===== config.mk =====
export PLATFORM = asap7
export DESIGN_NAME = data_mem_arbiter
export DESIGN_NICKNAME = d
export VERILOG_FILES = /design/src/rtl/data_mem_arbiter.sv
export SDC_FILE = /design/constraint.sdc
export NUM_CORES = 1
export LEC_CHECK = 0
export ABC_AREA = 0
export BUFFER_PORTS_ARGS = -buffer_cell BUFx2_ASAP7_75t_R
export CORE_ASPECT_RATIO = 0.75
export CORE_MARGIN = 1
export CORE_UTILIZATION = 54
export CORNER = BC
export DETAILED_ROUTE_END_ITERATION = 8
export GPL_TIMING_DRIVEN = 0
export HOLD_SLACK_MARGIN = 2.0
export PLACE_DENSITY = 0.88
export SLEW_MARGIN = 0
export SYNTH_ARGS = -nofsm -noshare
export SYNTH_HDL_FRONTEND = slang
export SYNTH_SLANG_ARGS = --single-unit

===== constraint.sdc =====
# times in ps, capacitances in fF
create_clock -name clk -period 530 [get_ports clk]
set_input_delay 26.5 -clock clk [delete_from_list [all_inputs] [get_ports clk]]
set_output_delay 26.5 -clock clk [all_outputs]
set_load 3 [all_outputs]

===== src/rtl/data_mem_arbiter.sv =====
// Two-requester arbiter in front of a single-port data memory.
// Each grant runs a fixed-length memory access and then pulses the owner's ack.
// A simultaneous request from both sides is settled by a round-robin priority bit.
module data_mem_arbiter #(
    parameter int WAIT_CYCLES = 2,
    parameter int SIZE        = 32
) (
    input  logic        clk,
    input  logic        reset,
    input  logic        req0,
    input  logic        req1,
    input  logic        we0,
    input  logic        we1,
    input  logic [63:0] addr0,
    input  logic [63:0] addr1,
    input  logic [63:0] wdata0,
    input  logic [63:0] wdata1,
    output logic        ack0,
    output logic        ack1,
    output logic [63:0] rdata,
    output logic        err,
    output logic        busy,
    output logic        owner,
    output logic [63:0] mem_address,
    output logic [63:0] mem_indata,
    output logic        mem_write,
    output logic        mem_read,
    input  logic [63:0] mem_outread
);

    typedef enum logic [1:0] {
        IDLE   = 2'd0,
        ACCESS = 2'd1,
        DONE   = 2'd2
    } state_e;

    // Counter value on the final ACCESS cycle. WAIT_CYCLES is at most 15, so 4 bits suffice.
    localparam logic [3:0]  LAST_CNT = 4'(WAIT_CYCLES - 1);
    localparam logic [63:0] SIZE_W   = 64'(SIZE);

    state_e      state_q, state_d;
    logic [3:0]  cnt_q, cnt_d;
    logic        prio_q, prio_d;
    logic        owner_q, owner_d;
    logic        we_q, we_d;
    logic        oor_q, oor_d;
    logic [63:0] addr_q, addr_d;
    logic [63:0] wdata_q, wdata_d;
    logic [63:0] rdata_q, rdata_d;
    logic        grant_sel;

    // State and datapath registers, all cleared by synchronous reset.
    // NOTE: non-blocking assignments here keep every flop sampling the pre-edge value of every other flop.
    always_ff @(posedge clk) begin
        if (reset) begin
            state_q <= IDLE;
            cnt_q   <= '0;
            prio_q  <= 1'b0;
            owner_q <= 1'b0;
            we_q    <= 1'b0;
            oor_q   <= 1'b0;
            addr_q  <= '0;
            wdata_q <= '0;
            rdata_q <= '0;
        end else begin
            state_q <= state_d;
            cnt_q   <= cnt_d;
            prio_q  <= prio_d;
            owner_q <= owner_d;
            we_q    <= we_d;
            oor_q   <= oor_d;
            addr_q  <= addr_d;
            wdata_q <= wdata_d;
            rdata_q <= rdata_d;
        end
    end

    // Next-state logic: arbitration and capture in IDLE, wait counting in ACCESS, priority hand-off in DONE.
    always_comb begin
        // NOTE: every signal takes its hold value first so no path through the case leaves it unassigned (no latches).
        state_d   = state_q;
        cnt_d     = cnt_q;
        prio_d    = prio_q;
        owner_d   = owner_q;
        we_d      = we_q;
        oor_d     = oor_q;
        addr_d    = addr_q;
        wdata_d   = wdata_q;
        rdata_d   = rdata_q;
        grant_sel = (req0 && req1) ? prio_q : req1;

        case (state_q)
            IDLE: begin
                if (req0 || req1) begin
                    owner_d = grant_sel;
                    addr_d  = grant_sel ? addr1  : addr0;
                    we_d    = grant_sel ? we1    : we0;
                    wdata_d = grant_sel ? wdata1 : wdata0;
                    oor_d   = (addr_d >= SIZE_W);
                    cnt_d   = '0;
                    state_d = ACCESS;
                end
            end
            ACCESS: begin
                if (cnt_q == LAST_CNT) begin
                    // Reads capture the memory word on the last cycle; writes and rejected addresses return 0.
                    rdata_d = (!we_q && !oor_q) ? mem_outread : '0;
                    state_d = DONE;
                end else begin
                    cnt_d = cnt_q + 4'd1;
                end
            end
            DONE: begin
                prio_d  = ~owner_q;
                state_d = IDLE;
            end
            default: begin
                state_d = IDLE;
            end
        endcase
    end

    // Output decode: memory strobes only during ACCESS, ack and err only in DONE.
    always_comb begin
        ack0        = 1'b0;
        ack1        = 1'b0;
        err         = 1'b0;
        busy        = (state_q != IDLE);
        owner       = owner_q;
        rdata       = rdata_q;
        mem_address = '0;
        mem_indata  = '0;
        mem_read    = 1'b0;
        mem_write   = 1'b0;

        case (state_q)
            ACCESS: begin
                mem_address = addr_q;
                mem_indata  = wdata_q;
                mem_read    = !we_q && !oor_q;
                mem_write   = we_q && !oor_q && (cnt_q == LAST_CNT);
            end
            DONE: begin
                ack0 = !owner_q;
                ack1 = owner_q;
                err  = oor_q;
            end
            default: begin
            end
        endcase
    end

endmodule

Yosys cells after proc, flatten, opt, wreduce, memory -nomap -nowiden
Cells that the tools add are included. Widths: inputs -> output; s select.

Output and inout port bits: 199. Bits of input ports: 326. Register bits after elaboration: 202. Logic and storage cells: 51.

Order comparisons: 1. Bitwise operators: 1. Reduce and logical (&&, ||, !) cells: 15. Mux-type cells: 18. Add/sub/neg operators: 1. Equality and inequality tests: 6.

Operators by type and width (count): $mux 64 (5); $ge 64x6->1 const B (1); $mux 4 (2); $pmux 4 s2 (1); $mux 1 (7); $ne 2x2->1 const B (3); $reduce_and 2->1 (3); $add 4x1->4 const B (1); $eq 4x1->1 const B (1); $logic_and 1x1->1 (4); $mux 2 (2); $pmux 2 s2 (1); $reduce_bool 2->1 (2); $logic_not 1->1 (3); $reduce_and 3->1 (1); $eq 2x1->1 const B (1); $eq 2x2->1 const B (1); $logic_not 2->1 (1); $logic_or 1x1->1 (1); $not 1->1 (1).

Logic depth before layout (Yosys ltp)
Gate-level depths: netlist of the first run.

Depth in word-level cells: 4. Mapped depth: 8. Mapped depth without buffers: 5.

Worst setup path before layout of the first run
No wires, ideal clock.

Path kind: flip-flop to output port. From: register cnt_q[0]. To: output mem_write. Path slack: 336.3 ps. Arrival time: 167.2 ps. Buffers on the path: 2. Stages on the path, launching flop included: 6. Required time: 503.5 ps. Cell sequence: DFFHQNx1 > INVx1 > AND4x1 > BUFx2 > BUFx2 > AND4x1.

Cells in the longest elaborated chain, start to end: 3.

RTL lines: start, declared (RTL line 42) `logic [3:0] cnt_q, cnt_d;`; start signal, assigned (RTL line 67) `cnt_q <= cnt_d;`; $eq 4x1->1 (RTL line 141) `mem_write = we_q && !oor_q && (cnt_q == LAST_CNT);`; $logic_and 1x1->1 (RTL line 141); $mux 1 (RTL line 136) `case (state_q)`; end, declared (RTL line 26) `output logic mem_write,`.

Every way passes these cells.

Final worst setup path of the first run
Same ends and word-level chain as after synthesis.

==> impl.org, run 1 <==
** Final layout
- Leaving out fill and tap cells, the most frequent cell in the layout is BUFx2_ASAP7_75t_R.
- The repair_antennas step left the layout with diodes totalling 0.
- Of the cells placed in the final design, the portion with a size suffix greater than 1 is 0.580.
- Post-route cell area :: 252 um^2
- Summing all flip-flop and latch instances after layout gives 58.9 um^2.
- Excluding fillers, the count of instances in the completed layout stands at 2606.
- The final layout contains 2810 nets.
- Compared with the post-synthesis result, the final layout area differs by 57.7%.
- FILL cells :: 866
- The multi-input combinational cells in the finished layout cover a total of 87.3 um^2.
- Most frequent cells in the layout :: BUFx2_ASAP7_75t_R (1257), DFFHQNx1_ASAP7_75t_R (202), NAND2x1_ASAP7_75t_R (197), AO21x1_ASAP7_75t_R (194), AND3x1_ASAP7_75t_R (134)

** Logic synthesis
- Synthesized Nets :: 1650
- Post-synthesis cell area :: 160 um^2
- Synthesized instance count :: 1324
- Number of synthesized register bits :: 202
- A synthesized cell averages 0.120 um^2.
- Of the synthesized area, sequential elements account for 0.369.
- For this run, the number of Yosys warnings is 1.
- In the synthesized netlist the dominant register cell turns out to be DFFHQNx1_ASAP7_75t_R.
- The netlist uses 27 different library cells.
- Counting flops with an async set or reset pin after synthesis yields a share of 0.

** Routing
- Total Routed Length :: 7200 um
- Via count :: 19800
- The highest layer touched by signal routing is M6.
- Routed length on M2 :: 1890 um
- The routed design uses 1350 um of M4 wire.
- The detailed router finished its first iteration with 465 violations.
- Dividing the detail-routed wire length by the instance count gives 2.76 um.
- Summed over all nets, wire length on M3 after detailed routing comes to 3490 um.
- The first detailed-routing pass took 6 iterations.
- Using the TritonRoute via totals, the vias-per-cell ratio works out to 7.59.
- In the routed design, unresolved DRC markers number 0.
- The detail route stage leaves a number of antenna-violating nets equal to 0.

** STA
- Across the routed clock network, the largest skew measured is 3.99 ps.
- The max-slew violation count was 0.
- The routed design could run at a clock period as short as 302 ps.
- Part of the cycle the worst path needs :: 0.570
- In the post-route analysis, the smallest setup slack over all paths is 228 ps.
- For the final routed database, the setup TNS stands at 0 ps.
- Unrepaired setup endpoints after global routing :: no
- Number of endpoints with negative hold slack in the final report :: 0
- Hold slack final :: 4.42 ps
- FMAX :: 3310 MHz
- The worst pin sits at a relative slew slack of 0.836.
- At the pin with the least slew margin, the transition time is 52.5 ps.
- Final setup vio count :: 0

** Clock network
- Count of H-tree levels built during CTS :: 1
- CTS sink count :: 202
- Latest clock arrival within the worst-skew pair :: 71 ps
- TritonCTS built the clock tree.
- In this run, CTS created clock tree buffers numbering 23.
- Post-CTS repair timing setup buffer count :: 0
- Clk buf depth :: 3
- CTS root buf :: BUFx4_ASAP7_75t_R
- CTS clk-pin slew, worst paths :: 13 ps
- Gates resized, CTS repair :: 0

** Place
- Once placement completed, the tool counted placed cells totaling 1954.
- Placement Setup Slack :: 308 ps
- Buffers placed on the I/O ports in this run total 522.
- Routability-driven placement finished with a final weighted congestion of 0.614.
- Instance area after placement :: 201 um^2
- Detailed placement finished with a half-perimeter wire length of 4200 um.

** Worst setup path
- Walking the worst path, the cells encountered are INVx1 > AND4x1 > BUFx2 > BUFx2 > AND4x1 > BUFx2.
- STA puts the critical path data arrival time at 276 ps.
- Biggest cell delay along the critical path :: 48 ps
- Library cell appearing most often on the critical path :: BUFx2_ASAP7_75t_R
- The setup path with the least slack is of type flip-flop to output port.
- Crit-path max FO :: 10
- Slowest cell on the critical path :: DFFHQNx1_ASAP7_75t_R
- Req. time, crit path :: 503 ps
- Nature of the critical path startpoint :: flip-flop
- STA classifies the critical path endpoint as an output port.

** Floorplan
- Initial Utilization :: 0.552
- The die is 21.8 um wide.
- Core outline area :: 289 um^2
- The die is 16.9 um tall.
- # rows :: 54
- 525 I/O pins were placed.
- Die Area :: 369 um^2

** Power and ir drop
- Maximum ir drop on the vdd rail :: 0.00257 V
- Part of the total power dissipated in the clock network :: 0.289
- Sw frac :: 0.311
- P_int :: 1.21 mW
- Reg power frac :: 0.394
- The analysis attributes to net switching a power of 0.547 mW.
- Leakage power total :: 160 nW
- Dividing total power by cell area gives a power density of 6990 nW/um^2.
- Of the total power, combinational logic draws 0.317.

** Run
- The tool flagged a number of max-cap violations equal to 0.

** Min path
- The min-delay analysis places its worst path in the category input port to flip-flop.

** Global route
- Via count of the first global-routing pass :: 16900
- First-pass GRT wire length :: 9370 um
- Total overflow reported by the global router :: 0
- Entering global routing, the biggest net connects 14 pins.
- For this run, the total global-route usage over all layers was measured as 0.202.

** Outcome
- Result of the run :: complete, no violations
## path summary, 6_finish.rpt
kind,cells after the start,slack [ps],from,endpoint
hold / removal,4,4,addr1[63],addr_q[63]
setup / recovery,6,228,cnt_q[0],mem_write
setup reg to reg,9,292,cnt_q[0],rdata[32]
hold reg to reg,1,47,prio_q,prio_q
## flip-flops by register name, indices dropped and copies added, names as in the netlist
name and count:
rdata 64, cnt_q 4, we_q 1, prio_q 1, oor_q 1, state_q 2, owner 1, wdata_q 64
addr_q 64
## cell families after synthesis
group                  after synthesis  share of synthesized area
AND/OR/NAND/NOR                    515                      0.288
AO/OA/AOI/OAI                      403                      0.260
buffers and inverters              204                     0.0833
flip-flops                         202                      0.369
## worst max-delay path: cells and delay by family (launching register included)
family	cells	cell delay (ps)
buf+inv	4	91
flops	1	48
simple gates	2	62
## power by group through the flow
stage	logic [mW]	clock network (mW)	registers [mW]
detailed placement	0.433	0	0.706
floorplan	0.302	0	0.702
CTS	0.490	0.498	0.689
finish	0.558	0.509	0.692
global route	0.568	0.520	0.693
global placement	0.430	0	0.705
## through the flow
stage / utilization / power, mW
2_1_floorplan: - / 1.00
3_3_place_gp: 0.695 / 1.13
3_5_place_dp: 0.695 / 1.14
4_1_cts: 0.817 / 1.68
5_1_grt: 0.870 / 1.78
6_report: 0.870 / 1.76
## routing by layer
layer / track usage / vias to the layer above
M7: 0 / -
M6: 0 / 0
M5: 0.0662 / 8
M4: 0.106 / 520
M3: 0.408 / 2704
M2: 0.408 / 9688
M1: - / 6866
## synth_stat cells, types with 3 or more instances
library cell,number,area [um^2]
BUFx3_ASAP7_75t_R,3,0.262
AND4x1_ASAP7_75t_R,3,0.306
NAND2x1_ASAP7_75t_R,197,17.2
OR5x1_ASAP7_75t_R,9,1.05
DFFHQNx1_ASAP7_75t_R,202,58.9
BUFx2_ASAP7_75t_R,120,8.75
BUFx6f_ASAP7_75t_R,7,1.02
AO21x1_ASAP7_75t_R,194,17.0
AND2x2_ASAP7_75t_R,6,0.525
AND3x1_ASAP7_75t_R,134,11.7
OA211x2_ASAP7_75t_R,128,14.9
OA21x2_ASAP7_75t_R,7,0.714
OR4x1_ASAP7_75t_R,27,2.76
OR3x1_ASAP7_75t_R,6,0.525
INVx1_ASAP7_75t_R,73,3.19
NOR2x1_ASAP7_75t_R,130,11.4
AOI21x1_ASAP7_75t_R,68,7.93
## what timing repair did
item / CTS / global route
hold endpoints to repair: 197 / 85
hold buffers: 400 / 213
endpoints found under the setup margin: 0 / 0
## final cells by class
cell class | instances | share of cell area
Multi-Input combinational cell | 918 | 0.347
Tap cell | 108 | 0.0125
Timing Repair Buffer | 1135 | 0.329
Clock buffer | 35 | 0.0231
Buffer | 130 | 0.0399
Sequential cell | 202 | 0.234
Inverter | 74 | 0.0129
Clock inverter | 4 | 0.00116
(Power assumes the default switching activity.)
==> run 2, diff against run 1 <==
--- a/config.mk
+++ b/config.mk
@@ -9,12 +9,12 @@
 export BUFFER_PORTS_ARGS = -buffer_cell BUFx2_ASAP7_75t_R
 export CORE_ASPECT_RATIO = 0.75
 export CORE_MARGIN = 1
-export CORE_UTILIZATION = 54
+export CORE_UTILIZATION = 50
 export CORNER = BC
 export DETAILED_ROUTE_END_ITERATION = 8
 export GPL_TIMING_DRIVEN = 0
 export HOLD_SLACK_MARGIN = 2.0
-export PLACE_DENSITY = 0.88
+export PLACE_DENSITY = 0.82
 export SLEW_MARGIN = 0
 export SYNTH_ARGS = -nofsm -noshare
 export SYNTH_HDL_FRONTEND = slang
==> constraint.sdc (replaced) <==
# times in ps, capacitances in fF
create_clock -name clk -period 310 [get_ports clk]
set_input_delay 15.5 -clock clk [delete_from_list [all_inputs] [get_ports clk]]
set_output_delay 15.5 -clock clk [all_outputs]
set_load 3 [all_outputs]
==> run 2 against run 1 <==
Effect of this change:
- clock power grew 58%
- first-iteration DRC count shrank 5.8%
- sequential cell count is the same
- sequential power grew 71%
- non-clock buffer count grew 162
- global-route usage shrank 1.6 points
- setup slack lost 210 ps
- utilization shrank 2.5 points
- largest cell class unchanged
==> impl.org, run 2 (synthesis gave the netlist of run 1 again) <==
** Floorplan
- # rows :: 56 (was 54)
- Core outline area :: 311 um^2 (was 289 um^2)
- The starting utilization of the core area is 0.513 (was 0.552).
- The die outline height is 17.5 um (was 16.9 um).
- The floorplan die area is 395 um^2 (was 369 um^2).
- The chip width is 22.6 um (was 21.8 um).
- Number of top-level pins :: 525 (unchanged)

** Min path
- The kind of path behind the tightest hold check is input port to flip-flop (unchanged).

** STA
- FMAX :: 3410 MHz
- The slew at the pin closest to its max-slew limit came to 52.5 ps (about the same).
- Shortest period the worst path allows :: 293 ps
- Final setup vio count :: 0 (unchanged)
- The worst slew slack as a fraction of its limit was 0.836 (about the same).
- Part of the cycle the worst path needs :: 0.946
- Setup TNS :: 0 ps (unchanged)
- The hold violation total from the final report was 0 (unchanged).
- The worst clock skew came to 7.12 ps (was 3.99 ps).
- Unrepaired setup endpoints after global routing: no (unchanged).
- The max-slew violation count came to 0 (unchanged).

** Clock network
- The total setup buffers inserted after CTS was 0 (unchanged).
- The number of sinks on the clock net came to 202 (unchanged).
- The number of clock buffers inserted by TritonCTS was 23 (unchanged).
- CTS clk-pin slew, worst paths :: 14 ps (was 13 ps)
- The clock latency on the worst-skew pair is 73 ps (was 71 ps).
- The clock tree from TritonCTS was built (unchanged).
- Clk buf depth :: 3 (unchanged)
- CTS root buf :: BUFx4_ASAP7_75t_R (unchanged)
- The H-tree depth reported by CTS is 1 (unchanged).

** Worst setup path
- Buffers & Inverters on Critical Path :: 4 (unchanged)
- Largest delay contributor family on the critical path :: buffers and inverters (unchanged)
- The startpoint kind of the worst setup timing path is a flip-flop (unchanged).
- Biggest cell delay along the critical path :: 47 ps (was 48 ps)
- The arrival time of data at the critical path endpoint is 278 ps (was 276 ps).
- The most frequent cell on the critical path was BUFx2_ASAP7_75t_R (unchanged).
- Cell-by-cell trace of the critical path: INVx1 > AND4x1 > BUFx2 > BUFx2 > AND4x1 > BUFx2 (unchanged).
- Req. time, crit path :: 295 ps (was 503 ps)
- Slowest cell on the critical path :: DFFHQNx1_ASAP7_75t_R (unchanged)
- Crit-path max FO :: 10 (unchanged)
- CP endpoint kind :: output port (unchanged)
- Crit Path Category :: flip-flop to output port (unchanged)

** Final layout
- Most frequent cells in the layout :: BUFx2_ASAP7_75t_R (1425), DFFHQNx1_ASAP7_75t_R (202), NAND2x1_ASAP7_75t_R (197), AO21x1_ASAP7_75t_R (194), AND3x1_ASAP7_75t_R (134) (was BUFx2_ASAP7_75t_R (1257), DFFHQNx1_ASAP7_75t_R (202), NAND2x1_ASAP7_75t_R (197), AO21x1_ASAP7_75t_R (194), AND3x1_ASAP7_75t_R (134))
- The number of fillers in the final layout is 1056 (was 866).
- Area Growth Syn to Fin :: 64.8% (was 57.7%)
- The non-filler instance count after layout came to 2774 (was 2606).
- The number of inserted diodes was 0 (unchanged).
- The most common library cell in the layout ignoring fill and taps was BUFx2_ASAP7_75t_R (unchanged).
- Number of nets in the finished design :: 2972 (was 2810)
- Final core occ :: 0.845 (was 0.870)
- Fraction of final layout cells sized beyond drive strength 1 :: 0.606 (was 0.580)

** Place
- The count of port buffers added during placement came to 522 (unchanged).
- The final RePlAce weighted congestion came to 0.612 (was 0.614).
- Placed Cells incl. Taps :: 1958 (was 1954)
- The HPWL after detailed placement came to 4210 um (was 4200 um).

** Power and ir drop
- Maximum ir drop on the vdd rail :: 0.00530 V (was 0.00257 V)
- The overall power of the completed layout came to 3.04 mW (was 1.76 mW).
- Power density over the cells :: 11500 nW/um^2 (was 6990 nW/um^2)
- The static power due to leakage came to 167 nW (was 160 nW).

** Routing
- Via count :: 20600 (was 19800)
- The final antenna-violating net count is 0 (unchanged).
- Remaining design rule violation count :: 0 (unchanged)
- Total Routed Length :: 7420 um (was 7200 um)
- The ratio of routed vias to standard cells came to 7.43 (was 7.59).
- Average wire per standard cell :: 2.68 um (was 2.76 um)
- Detailed-router iteration count before antenna repair :: 6 (unchanged)
- Initial DRC Count :: 438 (was 465)

** Global route
- The first-pass GRT wire length was 9230 um (was 9370 um).
- Via count of the first global-routing pass :: 16700 (was 16900)
- Global-route total usage across every layer :: 0.186 (was 0.202)
- Largest net degree at the start of global routing :: 13 (was 14)
- Total overflow reported by the global router :: 0 (unchanged)

** Outcome
- Result of the run :: complete, no violations (unchanged)

** Run
- Max-capacitance violation count :: 0 (unchanged)
-- run 2: cell count changes in the layout (fill, tap and decap cells not counted) --
cell / change
INVx3_ASAP7_75t_R: -2
BUFx12_ASAP7_75t_R: -5
BUFx2_ASAP7_75t_R: +168
BUFx4f_ASAP7_75t_R: +3
-- run 2: path summary, 6_finish.rpt --
path	startpoint	endpoint	slack, ps	depth (start not counted)
min	mem_outread[60]	rdata[60]	4	7
min reg2reg	prio_q	prio_q	49	1
max reg2reg	cnt_q[0]	rdata[27]	70	9
max	cnt_q[0]	mem_write	17	6
-- run 2: worst reg2reg max path: stages (launching register included) --
cell and delay [ps]:
DFFHQNx1_ASAP7_75t_R 47, INVx1_ASAP7_75t_R 15, AND4x1_ASAP7_75t_R 38, AND4x1_ASAP7_75t_R 26
BUFx3_ASAP7_75t_R 26, BUFx6f_ASAP7_75t_R 24, NAND2x1_ASAP7_75t_R 11, BUFx2_ASAP7_75t_R 16
AOI21x1_ASAP7_75t_R 11, BUFx2_ASAP7_75t_R 18
-- run 2: per-stage QoR --
stage / hold slack, ps / cell area [um^2] / setup slack, ps
after floorplan: 20.2 / 160 / 126
after global placement: 33.1 / 201 / 101
after detailed placement: 33.5 / 201 / 101
after CTS: -23.5 / 236 / 23.8
after global routing: 2.76 / 263 / 10.2
final: 4.38 / 263 / 16.8
-- run 2: layout make-up --
class / instances / area [um^2] / share of cell area
inverters: 74 / 3.25 / 0.0124
flip-flops and latches: 202 / 58.9 / 0.224
multi-input cells: 918 / 87.3 / 0.332
clock inverters: 2 / 0.146 / 0.000555
plain buffers: 130 / 10.0 / 0.0382
well taps: 112 / 3.27 / 0.0124
repair buffers: 1297 / 94.6 / 0.360
clock buffers: 39 / 5.44 / 0.0207
-- run 2: repair_timing --
action                                 CTS  global route
resized for setup                        0             0
endpoints found under the hold margin  198           160
hold buffers                           404           371
-- run 2: routing by layer --
| metal | vias to the layer above | track usage | routed length (um) |
|---|---|---|---|
| M6 | 8 | 0 | 4 |
| M5 | 14 | 0.0576 | 504 |
| M3 | 2730 | 0.376 | 3560 |
| M4 | 530 | 0.0904 | 1380 |
| M2 | 10100 | 0.385 | 1970 |
| M7 | - | 0 | 8 |
| M1 | 7192 | - | - |
-- run 2: report_power, final --
part | total (mW) | internal (mW) | switching, mW
Clock | 0.806 | 0.426 | 0.380
Sequential | 1.18 | 1.11 | 0.0796
Combinational | 1.04 | 0.543 | 0.501
